### config.mk
export PLATFORM = asap7
export DESIGN_NAME = move_scheduler
export DESIGN_NICKNAME = d
export VERILOG_FILES = /design/src/rtl/game_pkg.sv /design/src/rtl/step_gen.sv /design/src/rtl/move_scheduler.sv
export SDC_FILE = /design/constraint.sdc
export NUM_CORES = 1
export LEC_CHECK = 0
export BUFFER_PORTS_ARGS = -buffer_cell BUFx2_ASAP7_75t_R
export CORE_MARGIN = 2.5
export CORE_UTILIZATION = 35
export CORNER = BC
export DETAILED_ROUTE_END_ITERATION = 12
export GPL_ROUTABILITY_DRIVEN = 1
export REMOVE_ABC_BUFFERS = 1
export SETUP_SLACK_MARGIN = 10.0
export SLEW_MARGIN = 20
export SYNTH_ARGS = -nofsm -noshare
export SYNTH_HDL_FRONTEND = slang
export SYNTH_HIERARCHICAL = 1
export SYNTH_MINIMUM_KEEP_SIZE = 0
export SYNTH_SLANG_ARGS = --single-unit
### constraint.sdc
# times in ps, capacitances in fF
create_clock -name clk -period 735 [get_ports clk]
set_clock_uncertainty 10 [all_clocks]
set_input_delay 183.75 -clock clk [delete_from_list [all_inputs] [get_ports clk]]
set_output_delay 183.75 -clock clk [all_outputs]
set_load 2 [all_outputs]
### src/rtl/game_pkg.sv
// Shared game constants: character count, player index, direction codes and
// the move-scheduler state encoding.
package game_pkg;

    localparam int unsigned N_CHARS    = 5;
    localparam int unsigned IDX_PLAYER = 0;

    localparam logic [1:0] DIR_UP    = 2'b00;
    localparam logic [1:0] DIR_DOWN  = 2'b01;
    localparam logic [1:0] DIR_LEFT  = 2'b10;
    localparam logic [1:0] DIR_RIGHT = 2'b11;

    typedef enum logic [1:0] {
        S_IDLE = 2'd0,
        S_SCAN = 2'd1,
        S_WAIT = 2'd2
    } sched_state_e;

endpackage

### src/rtl/step_gen.sv
// Move-step divider: one-cycle step every TICK_DIV clocks while enabled;
// pausing restarts the count from zero.
module step_gen #(
    parameter int unsigned TICK_DIV = 833333
) (
    input  logic clk,
    input  logic reset,
    input  logic enable,
    output logic step
);

    localparam int unsigned CNT_W = (TICK_DIV > 1) ? $clog2(TICK_DIV) : 1;
    localparam logic [CNT_W-1:0] CNT_MAX = CNT_W'(TICK_DIV - 1);

    logic [CNT_W-1:0] cnt;

    always_ff @(posedge clk or negedge reset) begin
        if (!reset) begin
            cnt <= '0;
        end else if (!enable || cnt == CNT_MAX) begin
            cnt <= '0;
        end else begin
            cnt <= cnt + CNT_W'(1);
        end
    end

    assign step = enable && (cnt == CNT_MAX);

endmodule

### src/rtl/move_scheduler.sv
// Shares the single movement datapath among the player and ghosts: each move
// step snapshots all requests and issues them one at a time in index order.
module move_scheduler #(
    parameter  int unsigned N_CHARS  = game_pkg::N_CHARS,
    parameter  int unsigned TICK_DIV = 833333,
    localparam int unsigned IDX_W    = (N_CHARS > 1) ? $clog2(N_CHARS) : 1
) (
    input  logic                 clk,
    input  logic                 reset,
    input  logic                 enable,
    input  logic [N_CHARS-1:0]   req_mv,
    input  logic [2*N_CHARS-1:0] req_dir,
    output logic                 upd_valid,
    input  logic                 upd_ready,
    output logic [IDX_W-1:0]     upd_idx,
    output logic [1:0]           upd_dir,
    output logic                 busy,
    output logic                 round_done,
    output logic                 overrun
);

    import game_pkg::*;

    sched_state_e              state, state_d;
    logic [N_CHARS-1:0]        pend, pend_d;
    logic [N_CHARS-1:0][1:0]   dir_snap, dir_snap_d;
    logic [IDX_W-1:0]          upd_idx_d, first_idx;
    logic [1:0]                upd_dir_d;
    logic                      upd_valid_d, round_done_d, overrun_d, busy_d;
    logic                      step;

    // Fixed priority: lowest set bit wins, so the player is always first.
    function automatic logic [IDX_W-1:0] lowest_set(input logic [N_CHARS-1:0] v);
        logic found;
        lowest_set = '0;
        found      = 1'b0;
        for (int i = 0; i < N_CHARS; i++) begin
            if (v[i] && !found) begin
                lowest_set = IDX_W'(i);
                found      = 1'b1;
            end
        end
    endfunction

    step_gen #(
        .TICK_DIV (TICK_DIV)
    ) u_step_gen (
        .clk    (clk),
        .reset  (reset),
        .enable (enable),
        .step   (step)
    );

    always_comb begin
        state_d      = state;
        pend_d       = pend;
        dir_snap_d   = dir_snap;
        upd_valid_d  = upd_valid;
        upd_idx_d    = upd_idx;
        upd_dir_d    = upd_dir;
        round_done_d = 1'b0;
        overrun_d    = overrun;
        first_idx    = lowest_set(pend);

        // A step landing mid-round is dropped; only the sticky flag records it.
        if (step && state != S_IDLE) begin
            overrun_d = 1'b1;
        end

        case (state)
            S_IDLE: begin
                if (step) begin
                    pend_d     = req_mv;
                    dir_snap_d = req_dir;
                    state_d    = S_SCAN;
                end
            end
            S_SCAN: begin
                if (!enable || pend == '0) begin
                    pend_d       = '0;
                    round_done_d = 1'b1;
                    state_d      = S_IDLE;
                end else begin
                    upd_idx_d         = first_idx;
                    upd_dir_d         = dir_snap[first_idx];
                    upd_valid_d       = 1'b1;
                    pend_d[first_idx] = 1'b0;
                    state_d           = S_WAIT;
                end
            end
            S_WAIT: begin
                if (upd_ready) begin
                    upd_valid_d = 1'b0;
                    state_d     = S_SCAN;
                end
            end
            default: begin
                state_d = S_IDLE;
            end
        endcase

        busy_d = (state_d != S_IDLE);
    end

    always_ff @(posedge clk or negedge reset) begin
        if (!reset) begin
            state      <= S_IDLE;
            pend       <= '0;
            dir_snap   <= '0;
            upd_valid  <= 1'b0;
            upd_idx    <= '0;
            upd_dir    <= '0;
            busy       <= 1'b0;
            round_done <= 1'b0;
            overrun    <= 1'b0;
        end else begin
            state      <= state_d;
            pend       <= pend_d;
            dir_snap   <= dir_snap_d;
            upd_valid  <= upd_valid_d;
            upd_idx    <= upd_idx_d;
            upd_dir    <= upd_dir_d;
            busy       <= busy_d;
            round_done <= round_done_d;
            overrun    <= overrun_d;
        end
    end

endmodule

After elaboration in Yosys (flattened, before gate mapping)
Index checks and enable logic that the tools add are counted.
{"block": "word_totals", "regBits": 46, "inputBits": 19, "wordCells": 75}
{"block": "op_classes", "n_addsub": 1, "n_lt_le_gt_ge": 2, "eq_ne": 6, "muxes": 25, "bitwise_logic": 3, "n_reduce_logical": 24}
{"op": "20-bit by 1-bit adder with 20-bit output, second input constant", "count": 1}
{"op": "20-bit equality test, second input constant", "count": 1}
{"op": "20-bit 2-to-1 mux", "count": 1}
{"op": "1-bit 2-to-1 mux", "count": 10}
{"op": "5-bit 2-to-1 mux", "count": 2}
{"op": "5-bit case mux with 2 select lines", "count": 1}
{"op": "3-bit 2-to-1 mux", "count": 3}
{"op": "2-bit 2-to-1 mux", "count": 4}
{"op": "2-bit nonzero test", "count": 4}
{"op": "1-bit logical AND", "count": 7}
{"op": "2-bit binary-select mux with 3-bit select", "count": 1}
{"op": "2-bit inequality test, second input constant", "count": 3}
{"op": "2-bit case mux with 3 select lines", "count": 1}
{"op": "2-bit AND reduction", "count": 3}
{"op": "5-bit AND", "count": 1}
{"op": "1-bit zero test", "count": 5}
{"op": "5-bit zero test", "count": 1}
{"op": "5-bit NOT", "count": 1}
{"op": "3-bit by 4-bit < comparator with 1-bit output, second input constant", "count": 1}
{"op": "1-bit demux with 3-bit select", "count": 1}
{"op": "3-bit by 1-bit >= comparator with 1-bit output, second input constant", "count": 1}
{"op": "3-bit AND reduction", "count": 1}
{"op": "2-bit by 1-bit equality test with 1-bit output, second input constant", "count": 1}
{"op": "2-bit equality test, second input constant", "count": 1}
{"op": "4 further kinds", "count": 5}

Logic depth before layout (Yosys ltp)
Gate-level depths: netlist of the first run.
{"block": "logic_depth", "word_depth": 21, "mapped_depth": 9, "ltp_nobuf": 8}

Hierarchy
Netlist of the first run, hierarchy kept.
{"mod": "move_scheduler", "instances": 1, "cells_each": 131, "area_each_um2": 19.012, "seq_area_each_um2": 9.856}
{"mod": "step_gen", "instances": 1, "cells_each": 98, "area_each_um2": 15.367, "seq_area_each_um2": 7.582}

Worst setup path after synthesis of the first run
No wires, ideal clock.
{"block": "synth_path", "path_kind": "input port to flip-flop", "start": "input port enable", "end": "register dir_snap[8] in the netlist's numbering", "arrival_time_ps": 306.2, "setup_slack_ps": 404.0, "stages": 7, "cell_sequence": "INVx1 -> OR4x1 -> INVx1 -> AND3x1 -> BUFx2 -> BUFx2 -> AO21x1"}
{"block": "synth_between", "elab_chain_len": 2}
{"element": "start, declared", "line": "move_scheduler.sv:10", "rtl": "input logic enable,"}
{"element": "1-bit logical AND", "line": "step_gen.sv:27", "rtl": "assign step = enable && (cnt == CNT_MAX);"}
{"element": "via step", "line": "move_scheduler.sv:30", "rtl": "logic step;"}
{"element": "2-bit AND reduction (no line)"}
{"element": "end signal, assigned", "line": "move_scheduler.sv:119", "rtl": "dir_snap <= dir_snap_d;"}
{"element": "end, declared", "line": "move_scheduler.sv:26", "rtl": "logic [N_CHARS-1:0][1:0] dir_snap, dir_snap_d;"}
The timed path passes the listed nets, and every way through them passes these cells.
A chain may end at the register's enable or synchronous reset.

Worst setup path in the final report of the first run
{"block": "layout_path", "start": "input port enable", "end": "register pend[2]"}
{"block": "layout_between", "elab_cells_between_ends": 7, "classes_between": "eq/ne: 1; mux: 2; reduce/logical: 4"}
{"element": "1-bit logical AND", "line": "step_gen.sv:27"}
{"element": "via step", "line": "move_scheduler.sv:30"}
{"element": "2-bit inequality test (no line)"}
{"element": "2-bit AND reduction (no line)"}
{"element": "end signal, assigned", "line": "move_scheduler.sv:118", "rtl": "pend <= pend_d;"}
{"element": "end, declared", "line": "move_scheduler.sv:25", "rtl": "logic [N_CHARS-1:0] pend, pend_d;"}
The timed path passes the listed nets, and every way through them passes these cells.

==> summary.txt, run 1 <==
Worst setup path
  – R2r endpoint: pend[2]
  – Worst Path Arrival: 373 ps
  – CP peak stage delay: 78 ps
  – CP most frequent cell: INVx1
  – Data required time of the worst path: 753 ps
  – CP max stage cell: AND3x1
  – Startpoint types: input pin
  – Setup crit start: enable
  – R2R Path Start: u_step_gen/cnt[8]
  – Crit end category: flip-flop
  – CP max FO: 24
  – Reg-to-reg slack, setup: 418 ps
  – R2R depth: 8
  – Crit-path cells: BUFx2 -> INVx1 -> OR4x1 -> INVx1 -> AND3x1 -> NAND2x1 -> OA211x2 -> INVx2
  – Crit Path Class: input pin to flip-flop
  – Critical Path End: pend[2]

Yosys
  – Area contributors post-synth: DFFASRHQNx1 51%, AO21x1 5.9%, NAND2x1 4.6%
  – Seq/Total Area, Yosys: 50.72%
  – Synth Warn #: 33
  – Post-synth top area share: 50.72%
  – Cell area after synthesis: 34.38 sq um
  – Mapped Avg Cell Area: 0.1501 sq um
  – Post-Synthesis Cells: 229
  – Post-synth cell types: 31
  – Synth area leader: DFFASRHQNx1
  – FF+latch count, synth: 46

Drt
  – Vias per std cell: 6.003
  – DRC: 0
  – DR iter-0 viols: 31
  – Via count: 2197
  – Routed length per instance: 1.623 um
  – Detailed Routing Iterations Pass 1: 3
  – Final ANT Viol Nets: 0
  – Total wire length: 594 um

Clock tree
  – Later-pin clock latency in the skew report: 41 ps
  – CTS tree: done
  – Clk slew on worst S/H paths: 32 ps
  – CTS Buf Count: 5
  – Post-CTS sizing: 0
  – Max Root-Sink Buffers: 2
  – Clk root buf: BUFx2
  – CTS Sinks: 46
  – H-Tree Depth: 2
  – Hold buffers post-CTS: 0
  – Post-CTS setup buffers: 0

Global routing
  – GRT M2 Usage: 7.647%
  – Busiest grt layer: M2
  – Via count of the first global-routing pass: 2028
  – Gr ovfl total: 0
  – Total Routing Usage GR: 3.275%
  – GR Util M3: 5.536%
  – Largest net degree at the start of global routing: 47
  – First-pass GRT wire length: 976 um
  – M4 usage: 1.480%

STA
  – Fmax: 2811 MHz
  – Final Hold Vio Count: 0
  – Setup_tns: 0 ps
  – Max Slew Vio Count: 0
  – Final worst path period need: 355.8 ps
  – Final Setup Violations: 0
  – Least-Margin Pin Slew: 153.8 ps
  – Slew margin rel.: 51.93%
  – RSZ-0062 raised after global routing: false
  – Fin crit share: 48.40%
  – Final Worst Setup Slack: 379.2 ps

Finish
  – # diodes: 0
  – Sequential Area: 17.44 sq um
  – Final net count: 315
  – Area grow syn2layout: 15.52%
  – Share of layout cells above drive strength 1: 25.00%
  – Util after Layout: 42.76%
  – Area of the multi-input gates: 14.76 sq um
  – Fillcell total: 497

Placement
  – Detail Placement HPWL: 445.9 um
  – Port bufs: 27
  – GPL Wtd Cong: 0.5413
  – Pre-CTS WS: 340.9 ps

Floorplanning
  – Full die area: 222.3 sq um
  – Ports: 28
  – Core Area: 92.87 sq um
  – Chip Width: 14.91 um
  – Chip height: 14.91 um
  – Row Count: 35
  – Initial core utilization: 37.02%

Power
  – Total power: 147.2 uW
  – LEAKAGE: 18.17 nW
  – Maximum VDD drop: 1.257 mV
  – PwrDens: 3707 mW/mm^2

Run status
  – Status: finished clean

Job
  – Max Cap Violations: 0

Min path
  – Worst min path class: flip-flop to flip-flop
-- sequential cells by signal, indices dropped and copies added (netlist names) --
signal          cells
round_done          1
busy                1
upd_valid           1
upd_idx             3
upd_dir             2
overrun             1
pend                5
u_step_gen/cnt     20
state               2
dir_snap           10
-- cells by family (layout without fill, tap and decap cells) --
group / after synthesis / count (layout) / share of synthesized area, %
flops: 46 / 46 / 50.72
compound gates: 54 / 54 / 16.79
simple gates: 90 / 90 / 24.26
other cells: 2 / 46 / 0.2545
xor+xnor: 4 / 4 / 1.866
buf+inv: 33 / 56 / 6.107
-- synth_stat cells, drive strengths merged --
cell       number
DFFASRHQN      46
AND2            8
BUF            11
OA21            5
OR4             7
AO21           23
OAI21          13
TIEHI           2
AND3           18
OA211           5
AOI22           1
AO32            1
OR2             7
OA31            1
NAND2          18
AOI21           3
OR5             4
OR3            15
AO221           2
NOR2           12
INV            22
AND5            1
XOR2            4
-- worst min-delay path by stage --
stage / start / end / depth (start not counted)
final: upd_idx[2] / upd_idx[2] / 1
after CTS: upd_idx[2] / upd_idx[2] / 1
after global routing: upd_idx[2] / upd_idx[2] / 1
after floorplan: upd_idx[2] / upd_idx[2] / 1
after global placement: upd_idx[2] / upd_idx[2] / 1
after detailed placement: upd_idx[2] / upd_idx[2] / 1
-- worst max-delay path: cells and delay by family --
kind	cells	cell delay, ps
buffers and inverters	4	39
AND/OR/NAND/NOR	3	110
AO/OA/AOI/OAI	1	31
-- stage by stage --
stage / hold slack, ps / instances / cell area (sq um)
CTS: 30.85 / 366 / 39.72
floorplan: 28.11 / 262 / 35.18
global route: 32.36 / 366 / 39.72
finish: 30.65 / 366 / 39.72
detailed placement: 30.12 / 359 / 39.19
global placement: 30.16 / 359 / 39.19
-- layout make-up --
| type | instances | share of cell area, % |
|---|---|---|
| tap | 70 | 5.140 |
| inverter | 22 | 2.460 |
| timing repair buffer | 27 | 4.956 |
| clock buffer | 6 | 1.101 |
| clock inverter | 1 | 0.2203 |
| multi-input combinational | 148 | 37.15 |
| tie | 46 | 5.066 |
| sequential | 46 | 43.91 |
-- metal layers --
| metal | wire, um | part of all wire (%) |
|---|---|---|
| M2 | 260 | 44 |
| M3 | 255 | 43 |
| M4 | 50 | 8.4 |
| M5 | 28 | 4.7 |
| M6 | 0 | 0 |
| M7 | 0 | 0 |
-- report_power, final --
| group | leakage [nW] | switching, mW | internal [mW] | total [mW] |
|---|---|---|---|---|
| Sequential | 5.07 | 0.00522 | 0.0696 | 0.0748 |
| Clock | 0.326 | 0.0299 | 0.0119 | 0.0419 |
| Combinational | 12.8 | 0.0174 | 0.0131 | 0.0305 |
| Total | 18.2 | 0.0526 | 0.0946 | 0.147 |
-- layout by cell type (no fill, tap or decap) --
master,instances
TIEHIx1,46
OR4x2,1
BUFx2,33
OR2x2,6
AO21x1,23
OR3x4,3
AOI21x1,3
AO32x1,1
OA21x2,5
OR3x2,1
OA31x2,1
XOR2x2,4
AND2x2,8
OA211x2,5
INVx4,1
AO221x2,2
OR5x1,4
OR4x1,6
INVx2,1
AND3x1,16
NAND2x1,18
NOR2x1,12
OR3x1,11
DFFASRHQNx1,46
OAI21x1,13
INVx1,21
AND5x1,1
OR2x4,1
AND3x2,2
AOI22x1,1
No activity file was read; power rests on OpenSTA's default activity.
==> inputs of run 2 (changes only) <==
==> constraint.sdc (replaced) <==
# times in ps, capacitances in fF
create_clock -name clk -period 322 [get_ports clk]
set_clock_uncertainty 10 [all_clocks]
set_input_delay 80.5 -clock clk [delete_from_list [all_inputs] [get_ports clk]]
set_output_delay 80.5 -clock clk [all_outputs]
set_load 2 [all_outputs]
==> summary.txt, run 2 (same netlist as run 1, synthesis figures left out) <==
Worst setup path
  – Crit end category: flip-flop
  – CP max stage cell: DFFASRHQNx1
  – CP most frequent cell: OR4x1
  – Crit Path Class: flip-flop to flip-flop
  – Crit-path cells: OR3x1 -> OR4x1 -> OR4x1 -> INVx1 -> AND3x1 -> BUFx6f -> AO21x1
  – Worst Path Arrival: 292 ps
  – R2R Path Start: u_step_gen/cnt[12]
  – Delay-heaviest family, CP: simple AND/OR/NAND/NOR gates
  – Critical path buffer and inverter count: 2
  – Reg-to-reg slack, setup: 49 ps
  – Startpoint types: flip-flop
  – CP peak stage delay: 56 ps
  – Data required time of the worst path: 341 ps
  – CP max FO: 17
  – Setup crit start: u_step_gen/cnt[12]

Global routing
  – Total Routing Usage GR: 3.469%
  – Via count of the first global-routing pass: 2030
  – First-pass GRT wire length: 1026 um
  – Gr ovfl total: 0
  – Largest net degree at the start of global routing: 47

Finish
  – # diodes: 0
  – Area grow syn2layout: 17.00%
  – Util after Layout: 43.31%
  – Area of the multi-input gates: 14.76 sq um
  – Final net count: 316
  – Finished Cell Area: 40.23 sq um
  – Sequential Area: 17.44 sq um
  – Fillcell total: 488
  – Commonest cells after routing, fill and taps aside: 46 x DFFASRHQNx1, 46 x TIEHIx1, 32 x BUFx2
  – Reg with most FFs: u_step_gen/cnt
  – Top Registers: u_step_gen/cnt x20, dir_snap x10, pend x5
  – Max reg flops: 20
  – Share of layout cells above drive strength 1: 25.50%

Power
  – Sequential Power Share: 45.9%
  – LEAKAGE: 18.73 nW
  – Internal: 251.9 uW
  – Combinational Power Share: 18.7%
  – Clock group share of total power: 35.4%
  – PwrDens: 9266 mW/mm^2
  – Sw Share: 32.42%
  – Maximum VDD drop: 2.723 mV
  – Total power: 372.7 uW
  – Switching Power: 120.9 uW

Job
  – Max Cap Violations: 0

Floorplanning
  – Ports: 28
  – Initial core utilization: 37.02%
  – Full die area: 222.3 sq um
  – Chip height: 14.91 um
  – Row Count: 35
  – Chip Width: 14.91 um
  – Core Area: 92.87 sq um

STA
  – Max Slew Vio Count: 0
  – Setup_tns: 0 ps
  – Final Worst Setup Slack: 49.32 ps
  – Slew margin rel.: 51.21%
  – Fin crit share: 84.68%
  – Fmax: 3667 MHz
  – Least-Margin Pin Slew: 156.1 ps
  – Final Setup Violations: 0
  – Final worst path period need: 272.7 ps
  – RSZ-0062 raised after global routing: false
  – Final Hold Vio Count: 0

Min path
  – Hold Path Origin: upd_idx[2]
  – Worst min path class: flip-flop to flip-flop

Placement
  – Port bufs: 27
  – GPL Wtd Cong: 0.5555
  – Placed inst area: 39.34 sq um
  – Pre-CTS WS: 54.70 ps
  – Detail Placement HPWL: 463.2 um

Drt
  – Detailed Routing Iterations Pass 1: 3
  – DR iter-0 viols: 86
  – Total wire length: 618 um
  – Vias per std cell: 6.033
  – Routed M3 length: 257 um
  – Via count: 2220
  – Final ANT Viol Nets: 0
  – DRC: 0
  – Routed length per instance: 1.679 um
  – Wl on M2: 271 um
  – Routed wl M4: 57 um

Run status
  – Status: finished clean

Clock tree
  – CTS Buf Count: 5
  – CTS Sinks: 46
  – Clk root buf: BUFx2
  – Post-CTS sizing: 0
  – Later-pin clock latency in the skew report: 41 ps
  – Hold buffers post-CTS: 0
  – Post-CTS setup buffers: 0
  – CTS tree: done
  – H-Tree Depth: 2
  – Clk slew on worst S/H paths: 29 ps
  – Max Root-Sink Buffers: 2
run 2: metal layers:
metal,up-vias,share of wire (%),GRT usage [%]
M1,870,-,-
M2,1244,44,8.591
M3,88,42,5.562
M4,18,9.2,1.358
M5,0,5.0,1.647
M6,0,0,0
M7,-,0,0
run 2: path summary, 6_finish.rpt:
path | to | cells after the start
worst max-delay path | dir_snap[2] | 7
worst min register to register | upd_idx[2] | 1
worst min-delay path | upd_idx[2] | 1
min in group asynchronous | dir_snap[2] | 1
max in group asynchronous | u_step_gen/cnt[8] | 1
worst max register to register | dir_snap[2] | 7
run 2: power by group through the flow:
stage | clock [mW] | sequential [mW] | combinational (mW)
floorplan | 0 | 0.174 | 0.0505
global placement | 0 | 0.176 | 0.0705
detailed placement | 0 | 0.176 | 0.0708
CTS | 0.133 | 0.171 | 0.0709
global route | 0.139 | 0.172 | 0.0743
finish | 0.132 | 0.171 | 0.0698
run 2: layout make-up:
class,count,share of cell area (%)
Clock buffer,8,2.211
Inverter,22,2.428
Multi-Input combinational cell,148,36.68
Sequential cell,46,43.35
Tap cell,70,5.074
Tie cell,46,5.002
Timing Repair Buffer,28,5.256
run 2: stage by stage:
stage	instances	hold WS (ps)
after floorplan	262	28.11
after global placement	360	29.36
after detailed placement	360	29.44
after CTS	368	29.85
after global routing	368	30.86
final	368	29.66
